--- src/rtl/qar_mem_arbiter.sv ---
// Round-robin arbiter sharing one memory port between the core (port 0) and debug/DMA (port 1).
// One transaction at a time: IDLE -> ISSUE -> (WAIT for reads) -> RESP.
module qar_mem_arbiter #(
    parameter int ADDR_W  = 32,
    parameter int DATA_W  = 32,
    parameter int MEM_LAT = 1
) (
    input  logic              clk,
    input  logic              rst,
    input  logic              m0_req,
    input  logic [ADDR_W-1:0] m0_addr,
    input  logic [DATA_W-1:0] m0_wdata,
    input  logic              m0_we,
    output logic              m0_gnt,
    output logic              m0_rvalid,
    output logic [DATA_W-1:0] m0_rdata,
    input  logic              m1_req,
    input  logic [ADDR_W-1:0] m1_addr,
    input  logic [DATA_W-1:0] m1_wdata,
    input  logic              m1_we,
    output logic              m1_gnt,
    output logic              m1_rvalid,
    output logic [DATA_W-1:0] m1_rdata,
    output logic              mem_en,
    output logic              mem_we,
    output logic [ADDR_W-1:0] mem_addr,
    output logic [DATA_W-1:0] mem_wdata,
    input  logic [DATA_W-1:0] mem_rdata
);

    typedef enum logic [1:0] {
        IDLE  = 2'd0,
        ISSUE = 2'd1,
        WAIT  = 2'd2,
        RESP  = 2'd3
    } state_t;

    localparam logic [3:0] LAT_M1 = 4'(MEM_LAT - 1);

    state_t            state_r, state_s;
    logic [3:0]        cnt_r, cnt_s;
    logic              last_gnt_r, last_gnt_s;
    logic              win_r, win_s;
    logic              we_r, we_s;
    logic              sel_s;
    logic              load_s;
    logic [DATA_W-1:0] rdata_s;
    logic [ADDR_W-1:0] mem_addr_s;
    logic [DATA_W-1:0] mem_wdata_s;

    // On a tie the port that did not win last time gets the port.
    function automatic logic pick_winner(input logic r0, input logic r1, input logic last);
        logic w;
        if (r0 && r1) begin
            w = ~last;
        end else if (r1) begin
            w = 1'b1;
        end else begin
            w = 1'b0;
        end
        return w;
    endfunction

    // Next-state, transaction latch and response-data selection
    always_comb begin
        state_s     = state_r;
        cnt_s       = cnt_r;
        last_gnt_s  = last_gnt_r;
        win_s       = win_r;
        we_s        = we_r;
        load_s      = 1'b0;
        rdata_s     = {DATA_W{1'b0}};
        mem_addr_s  = mem_addr;
        mem_wdata_s = mem_wdata;
        sel_s       = pick_winner(m0_req, m1_req, last_gnt_r);
        case (state_r)
            IDLE: begin
                if (m0_req || m1_req) begin
                    win_s       = sel_s;
                    last_gnt_s  = sel_s;
                    we_s        = sel_s ? m1_we    : m0_we;
                    mem_addr_s  = sel_s ? m1_addr  : m0_addr;
                    mem_wdata_s = sel_s ? m1_wdata : m0_wdata;
                    state_s     = ISSUE;
                end else begin
                    state_s = IDLE;
                end
            end
            ISSUE: begin
                if (we_r) begin
                    // Write acknowledge returns zero data
                    load_s  = 1'b1;
                    state_s = RESP;
                end else begin
                    cnt_s   = LAT_M1;
                    state_s = WAIT;
                end
            end
            WAIT: begin
                if (cnt_r == 4'd0) begin
                    load_s  = 1'b1;
                    rdata_s = mem_rdata;
                    state_s = RESP;
                end else begin
                    cnt_s = cnt_r - 4'd1;
                end
            end
            RESP: begin
                state_s = IDLE;
            end
            default: begin
                state_s = IDLE;
            end
        endcase
    end

    // State, transaction registers and all outputs, decoded from the next state
    always_ff @(posedge clk) begin
        if (rst) begin
            state_r    <= IDLE;
            cnt_r      <= 4'd0;
            last_gnt_r <= 1'b1;
            win_r      <= 1'b0;
            we_r       <= 1'b0;
            mem_en     <= 1'b0;
            mem_we     <= 1'b0;
            mem_addr   <= {ADDR_W{1'b0}};
            mem_wdata  <= {DATA_W{1'b0}};
            m0_gnt     <= 1'b0;
            m1_gnt     <= 1'b0;
            m0_rvalid  <= 1'b0;
            m1_rvalid  <= 1'b0;
            m0_rdata   <= {DATA_W{1'b0}};
            m1_rdata   <= {DATA_W{1'b0}};
        end else begin
            state_r    <= state_s;
            cnt_r      <= cnt_s;
            last_gnt_r <= last_gnt_s;
            win_r      <= win_s;
            we_r       <= we_s;
            mem_addr   <= mem_addr_s;
            mem_wdata  <= mem_wdata_s;
            mem_en     <= (state_s == ISSUE);
            mem_we     <= (state_s == ISSUE) && we_s;
            m0_gnt     <= (state_s == ISSUE) && !win_s;
            m1_gnt     <= (state_s == ISSUE) && win_s;
            m0_rvalid  <= (state_s == RESP) && !win_s;
            m1_rvalid  <= (state_s == RESP) && win_s;
            if (load_s && !win_r) begin
                m0_rdata <= rdata_s;
            end
            if (load_s && win_r) begin
                m1_rdata <= rdata_s;
            end
        end
    end

endmodule
--- config.mk ---
export PLATFORM = asap7
export DESIGN_NAME = qar_mem_arbiter
export DESIGN_NICKNAME = d
export VERILOG_FILES = /design/src/rtl/qar_mem_arbiter.sv
export SDC_FILE = /design/constraint.sdc
export NUM_CORES = 1
export LEC_CHECK = 0
export BUFFER_PORTS_ARGS = -buffer_cell BUFx4_ASAP7_75t_R
export CORE_ASPECT_RATIO = 1.2
export CORE_MARGIN = 1.2
export CORE_UTILIZATION = 56
export CORNER = WC
export CTS_BUF_LIST = BUFx8_ASAP7_75t_R
export DETAILED_ROUTE_END_ITERATION = 6
export GPL_ROUTABILITY_DRIVEN = 0
export MAX_ROUTING_LAYER = M5
export PLACE_DENSITY_LB_ADDON = 0.05
export SYNTH_ARGS = -nofsm -noshare
export SYNTH_HDL_FRONTEND = slang
export SYNTH_SLANG_ARGS = --single-unit
--- constraint.sdc ---
# times in ps, capacitances in fF
create_clock -name clk -period 690 [get_ports clk]
set_clock_uncertainty 5 [all_clocks]
set_input_delay 138 -clock clk [delete_from_list [all_inputs] [get_ports clk]]
set_output_delay 138 -clock clk [all_outputs]
set_load 1 [all_outputs]
==> summary.txt, run 1 <==
First-iteration detailed-routing DRC count - 264
Switching portion of total power - 27.4%
Max-Slew Margin vs Limit - 28.3%
Top-count cell post-synth - DFFHQNx1
Inst Count DP - 1108
Fin area - 129 sq um
Fin. max-slew vios - 0
Crit Path Max Fanout - 32
Vias per cell - 6.97
H-tree levels - 4
Vias in the first global route - 7540
Worst Hold Class - input port to flip-flop
Int Pwr - 404 uW
Site Rows - 53
Sequential power share - 42.3%
CP peak stage delay - 116 ps
Unique masters post-synth - 27
Fmax - 2.13 GHz
Synth Register Bits - 143
Leakage - 1.89 uW
Clock power frac - 27.2%
Critical path class - flip-flop to flip-flop
Post-layout net count - 1187
Final Hold Vio Count - 0
Starting density of the core - 58.0%
Critical path's top delay family - compound AO/OA/AOI/OAI gates
Largest net degree at the start of global routing - 75
Power share of the combinational group - 30.5%
Antenna-violating nets left - 0
Crit path time final - 468 ps
Post-CTS Resized - 0
First-pass GRT wire length - 3.78 mm
Share of layout cells above drive strength 1 - 57.2%
Clock Sinks - 143
DRC - 0
Clock-pin slew on the worst setup and hold paths - 24 ps
RSZ-0062 raised after global routing - false
Worst Tran Pin Value - 229 ps
Placed Area - 125 sq um
Total CTS buffers - 17
Endpoints failing setup - 0
Clock Root Buffer - BUFx8
Period utilisation layout - 67.9%
Total setup buffers inserted after CTS - 0
Mapped Avg Cell Area - 0.122 sq um
Critical Path Source Type - flip-flop
Outcome - finished, final reports clean
# fillers - 945
Most used cell, CP - OA21x2
Max Root-Sink Buffers - 2
Final WL - 2.46 mm
Slowest CP cell - DFFHQNx1
Post-DP HPWL - 1.78 mm
NetSw - 153 uW
Peak VDD IR - 1570 uV
Total track usage - 15.2%
Synth Flop Type - DFFHQNx1
Area growth, synth to finish - 27.3%
Final Non-Filler Cells - 1139
Tot Pwr - 558 uW
Post-layout util - 73.8%
Data arrival, critical path - 534 ps
Core area - 175 sq um
Type of destination of the critical path - flip-flop
Post-synth top area cell - DFFHQNx1
CTS tree - built
DRT Pass-1 Iters - 4
Hold-fix buffers, CTS - 0
Clock latency on the worst-skew pair - 90 ps
Synth Net Count - 994
Drt wl/cell - 2.16 um
Detailed-route via count - 7935
Cells after Synth - 828
PwrDens - 4330 mW/mm^2
N_diodes - 0
Sequential element share of the synthesized area - 41.2%
Setup TNS - 0 ps
Synthesis Warnings - 1
Area contributors post-synth - DFFHQNx1 (41%), OA21x2 (14%), OA211x2 (7.5%)
Die height - 17.1 um
Top post-synthesis cells by count - DFFHQNx1 (143), INVx1 (142), OA21x2 (134)
I/O Buffers - 299
CP Cell Sequence - AND2x2 > OA21x2 > BUFx2 > OA21x2 > OA21x2
Die area - 251 sq um
CP Buf/Inv Count - 1
Cell Area, Synth - 101 sq um
Post-synth top area share - 41.2%
Max_cap viols - 0
GRT overflow - 0
WP data required - 755 ps
Async SR Flop Fraction - 0%
Top Ports - 300
DIE WIDTH - 14.7 um
==> cell usage in the layout (no fill, tap or decap) <==
| master | instances |
|---|---|
| INVx4 | 3 |
| DFFHQNx1 | 142 |
| AND2x2 | 37 |
| INVx6 | 3 |
| OA21x2 | 134 |
| AOI211x1 | 2 |
| INVx2 | 2 |
| OR2x2 | 1 |
| AND4x1 | 2 |
| AO21x2 | 2 |
| AO32x1 | 64 |
| BUFx4 | 299 |
| BUFx6f | 2 |
| OAI21x1 | 2 |
| AND2x4 | 3 |
| OR4x1 | 1 |
| DFFHQNx2 | 1 |
| BUFx5 | 1 |
| OA211x2 | 65 |
| NOR2x1 | 6 |
| INVx5 | 3 |
| AO21x1 | 67 |
| AND3x1 | 4 |
| BUFx8 | 18 |
| OR3x1 | 6 |
| NAND2x1 | 3 |
| INVx1 | 141 |
| AND3x2 | 1 |
| AND4x2 | 1 |
| AND5x1 | 1 |
| NAND3x1 | 1 |
| INVx3 | 4 |
| BUFx2 | 4 |
| BUFx3 | 7 |
==> path summary, 6_finish.rpt <==
check / from / end / slack (ps) / cells after the start
min: rst / m0_rvalid / 84 / 2
max reg2reg: state_r[0] / mem_addr[3] / 222 / 5
max: state_r[0] / mem_addr[3] / 222 / 5
min reg2reg: cnt_r[3] / cnt_r[3] / 93 / 2
==> flip-flops by register name (all words and copies together), names as in the netlist <==
register    flops
m1_gnt          1
mem_en          1
mem_we          1
state_r         2
last_gnt_r      1
cnt_r           4
m0_gnt          1
m1_rdata       32
win_r           1
we_r            1
mem_wdata      32
m0_rdata       32
m1_rvalid       1
m0_rvalid       1
mem_addr       32
==> cell families after synthesis <==
group | Yosys count | share of synthesized area (%)
buf+inv | 282 | 17.7
simple gates | 67 | 6.15
flops | 143 | 41.2
compound gates | 336 | 34.9
==> power by group through the flow <==
stage          Clock (uW)  Sequential, uW  Combinational [uW]
2_1_floorplan           0             242                 118
4_1_cts               154             236                 171
6_report              152             236                 170
3_5_place_dp            0             243                 170
5_1_grt               160             237                 178
3_3_place_gp            0             243                 170
==> area by class of cell <==
type / count / area [sq um] / share of cell area [%]
multi-input cells: 403 / 41.6 / 32.3
repair buffers: 313 / 31.8 / 24.7
well taps: 106 / 3.09 / 2.40
clock inverters: 13 / 1.12 / 0.871
clock buffers: 18 / 3.15 / 2.44
inverters: 143 / 6.37 / 4.94
flip-flops and latches: 143 / 41.7 / 32.4
==> through the flow <==
| step | worst slack, ps | hold slack, ps |
|---|---|---|
| finish | 222 | 84.3 |
| CTS | 226 | 84.2 |
| detailed placement | 172 | 93.3 |
| floorplan | 278 | 90.1 |
| global route | 206 | 81.5 |
| global placement | 173 | 93.9 |
==> routing by layer <==
| metal | global-route usage [%] | vias to the layer above | wire (um) |
|---|---|---|---|
| M7 | - | - | 0 |
| M6 | - | 0 | 0 |
| M5 | 6.43 | 0 | 200 |
| M4 | 7.59 | 175 | 371 |
| M3 | 21.2 | 589 | 1090 |
| M2 | 22.8 | 4019 | 796 |
| M1 | - | 3152 | - |
Power figures use the tool's default switching activity.
==> inputs of run 2 (changes only) <==
ABC_AREA = 1   (was unset)
CORE_UTILIZATION = 48   (was 56)
clock period = 380 ps   (was 690 ps; I/O delays follow)
==> run 2 against run 1 <==
  * Sequential share of layout area down 3.3 points
  * Setup slack worse by 210 ps
  * Highest routed layer unchanged
  * Cell count up 12%
==> summary.txt, run 2 <==
Fin. max-slew vios - 0
RSZ-0062 raised after global routing - true
Setup TNS - 0 ps
N_diodes - 0
DRC - 0
Critical path class - flip-flop to flip-flop
Top post-synthesis cells by count - INVx1 (148), DFFHQNx1 (143), OA21x2 (129)
Max_cap viols - 0
Clock Sinks - 143
WP data required - 439 ps
Crit Path Max Fanout - 15
Top Ports - 300
H-tree levels - 4
I/O Buffers - 299
Clock-pin slew on the worst setup and hold paths - 26 ps
Setup Slack @ Placement - 13.2 ps
Multi-input gate area - 52.7 sq um
Tot Pwr - 1660 uW
Site Rows - 59
Most common cell after layout, fill and taps aside - BUFx4
Area contributors post-synth - DFFHQNx1 (39%), OA21x2 (12%), INVx1 (6.1%)
Switching portion of total power - 34.1%
Clock Root Buffer - BUFx8
PwrDens - 11600 mW/mm^2
Crit path time final - 371 ps
Final worst slack - 9.03 ps
Starting density of the core - 49.4%
Post-synth top area cell - DFFHQNx1
Period utilisation layout - 97.6%
Leakage - 2.04 uW
Share of layout cells above drive strength 1 - 49.5%
Max Root-Sink Buffers - 2
Placed Area - 139 sq um
Drt wl/cell - 1.98 um
Unique masters post-synth - 23
Most frequent cells in the layout - BUFx4 (299), INVx1 (145), DFFHQNx1 (142), OA21x2 (129), NAND2x1 (72)
Outcome - finished, final reports clean
Critical Path Source Type - flip-flop
Mapped Avg Cell Area - 0.124 sq um
Peak VDD IR - 4430 uV
Total setup buffers inserted after CTS - 0
Clock power frac - 16.7%
Fin area - 144 sq um
Int Pwr - 1090 uW
Cells after Synth - 856
First-pass GRT wire length - 3.95 mm
Sequential element share of the synthesized area - 39.2%
Post-layout util - 66.8%
DIE WIDTH - 16.0 um
Top-count cell post-synth - INVx1
Largest net degree at the start of global routing - 36
Synthesis Warnings - 1
Type of destination of the critical path - flip-flop
Endpoints failing setup - 0
Cell Area, Synth - 106 sq um
First-iteration detailed-routing DRC count - 123
Die area - 299 sq um
Total track usage - 13.4%
Worst Tran Pin Value - 192 ps
Async SR Flop Fraction - 0%
Core area - 215 sq um
FF+latch area - 41.7 sq um
NetSw - 566 uW
# fillers - 1163
Vias in the first global route - 7894
Area growth, synth to finish - 35.2%
Antenna-violating nets left - 0
CTS tree - built
Max-Slew Margin vs Limit - 40.0%
GRT overflow - 0
Final WL - 2.52 mm
Data arrival, critical path - 430 ps
Clock latency on the worst-skew pair - 92 ps
Fmax - 2.70 GHz
Sequential power share - 33.5%
Post-layout net count - 1311
Final Hold Vio Count - 0
Synth Register Bits - 143
Post-DP HPWL - 1.93 mm
Worst Hold Class - input port to flip-flop
Post-synth top area share - 39.2%
DRT Pass-1 Iters - 4
Synth Flop Type - DFFHQNx1
Die height - 18.7 um
Synth Net Count - 1022
Vias per cell - 6.39
Detailed-route via count - 8152
Power share of the combinational group - 49.8%
Total CTS buffers - 17
run 2: through the flow:
stage | hold slack [ps] | instances
2_1_floorplan | 83.4 | 856
6_report | 25.9 | 1275
4_1_cts | 25.1 | 1274
3_3_place_gp | 86.7 | 1243
5_1_grt | 20.0 | 1275
3_5_place_dp | 87.6 | 1243
run 2: worst max-delay path: stages, from the launching register on:
cell,delay [ps]
DFFHQNx1,97
BUFx6f,40
NAND3x1,28
OAI21x1,52
INVx3,28
BUFx6f,43
OAI21x1,22
AOI21x1,21
run 2: per-layer routing:
layer | up-vias | part of all wire, % | wire length (um) | global-route usage [%]
M1 | 3321 | - | - | -
M7 | - | 0 | 0 | -
M6 | 0 | 0 | 0 | -
M4 | 170 | 12 | 309 | 6.55
M2 | 4174 | 36 | 903 | 20.5
M5 | 0 | 7.5 | 190 | 4.81
M3 | 487 | 44 | 1120 | 18.9
run 2: layout make-up:
class | instances | share of cell area [%]
Inverter | 151 | 4.73
Sequential cell | 143 | 29.1
Timing Repair Buffer | 334 | 24.0
Clock inverter | 13 | 0.914
Tap cell | 118 | 2.40
Clock buffer | 18 | 2.19
Multi-Input combinational cell | 498 | 36.7
run 2: power by group through the flow:
stage | clock network [uW] | logic (uW) | registers (uW)
2_1_floorplan | 0 | 583 | 568
3_3_place_gp | 0 | 831 | 570
3_5_place_dp | 0 | 832 | 571
4_1_cts | 282 | 835 | 558
5_1_grt | 292 | 872 | 562
6_report | 277 | 827 | 557
run 2: what timing repair did:
action / CTS / global route
setup endpoints to repair: 0 / 31
hold buffers: 0 / 0
resized for setup: 0 / 1
run 2: final timing paths:
check / depth (start not counted) / slack (ps) / endpoint / from
setup / recovery: 7 / 9 / m0_rdata[31] / state_r[0]
hold / removal: 3 / 26 / m1_rdata[9] / mem_rdata[9]
setup reg to reg: 7 / 9 / m0_rdata[31] / state_r[0]
hold reg to reg: 3 / 87 / m0_rdata[7] / m0_rdata[7]
run 2: cell families after synthesis:
| group | count (synthesis) | share of synthesized area, % |
|---|---|---|
| buffers and inverters | 216 | 11.3 |
| AND/OR/NAND/NOR | 188 | 18.2 |
| XOR/XNOR | 1 | 0.151 |
| AO/OA/AOI/OAI | 308 | 31.1 |
| flip-flops | 143 | 39.2 |
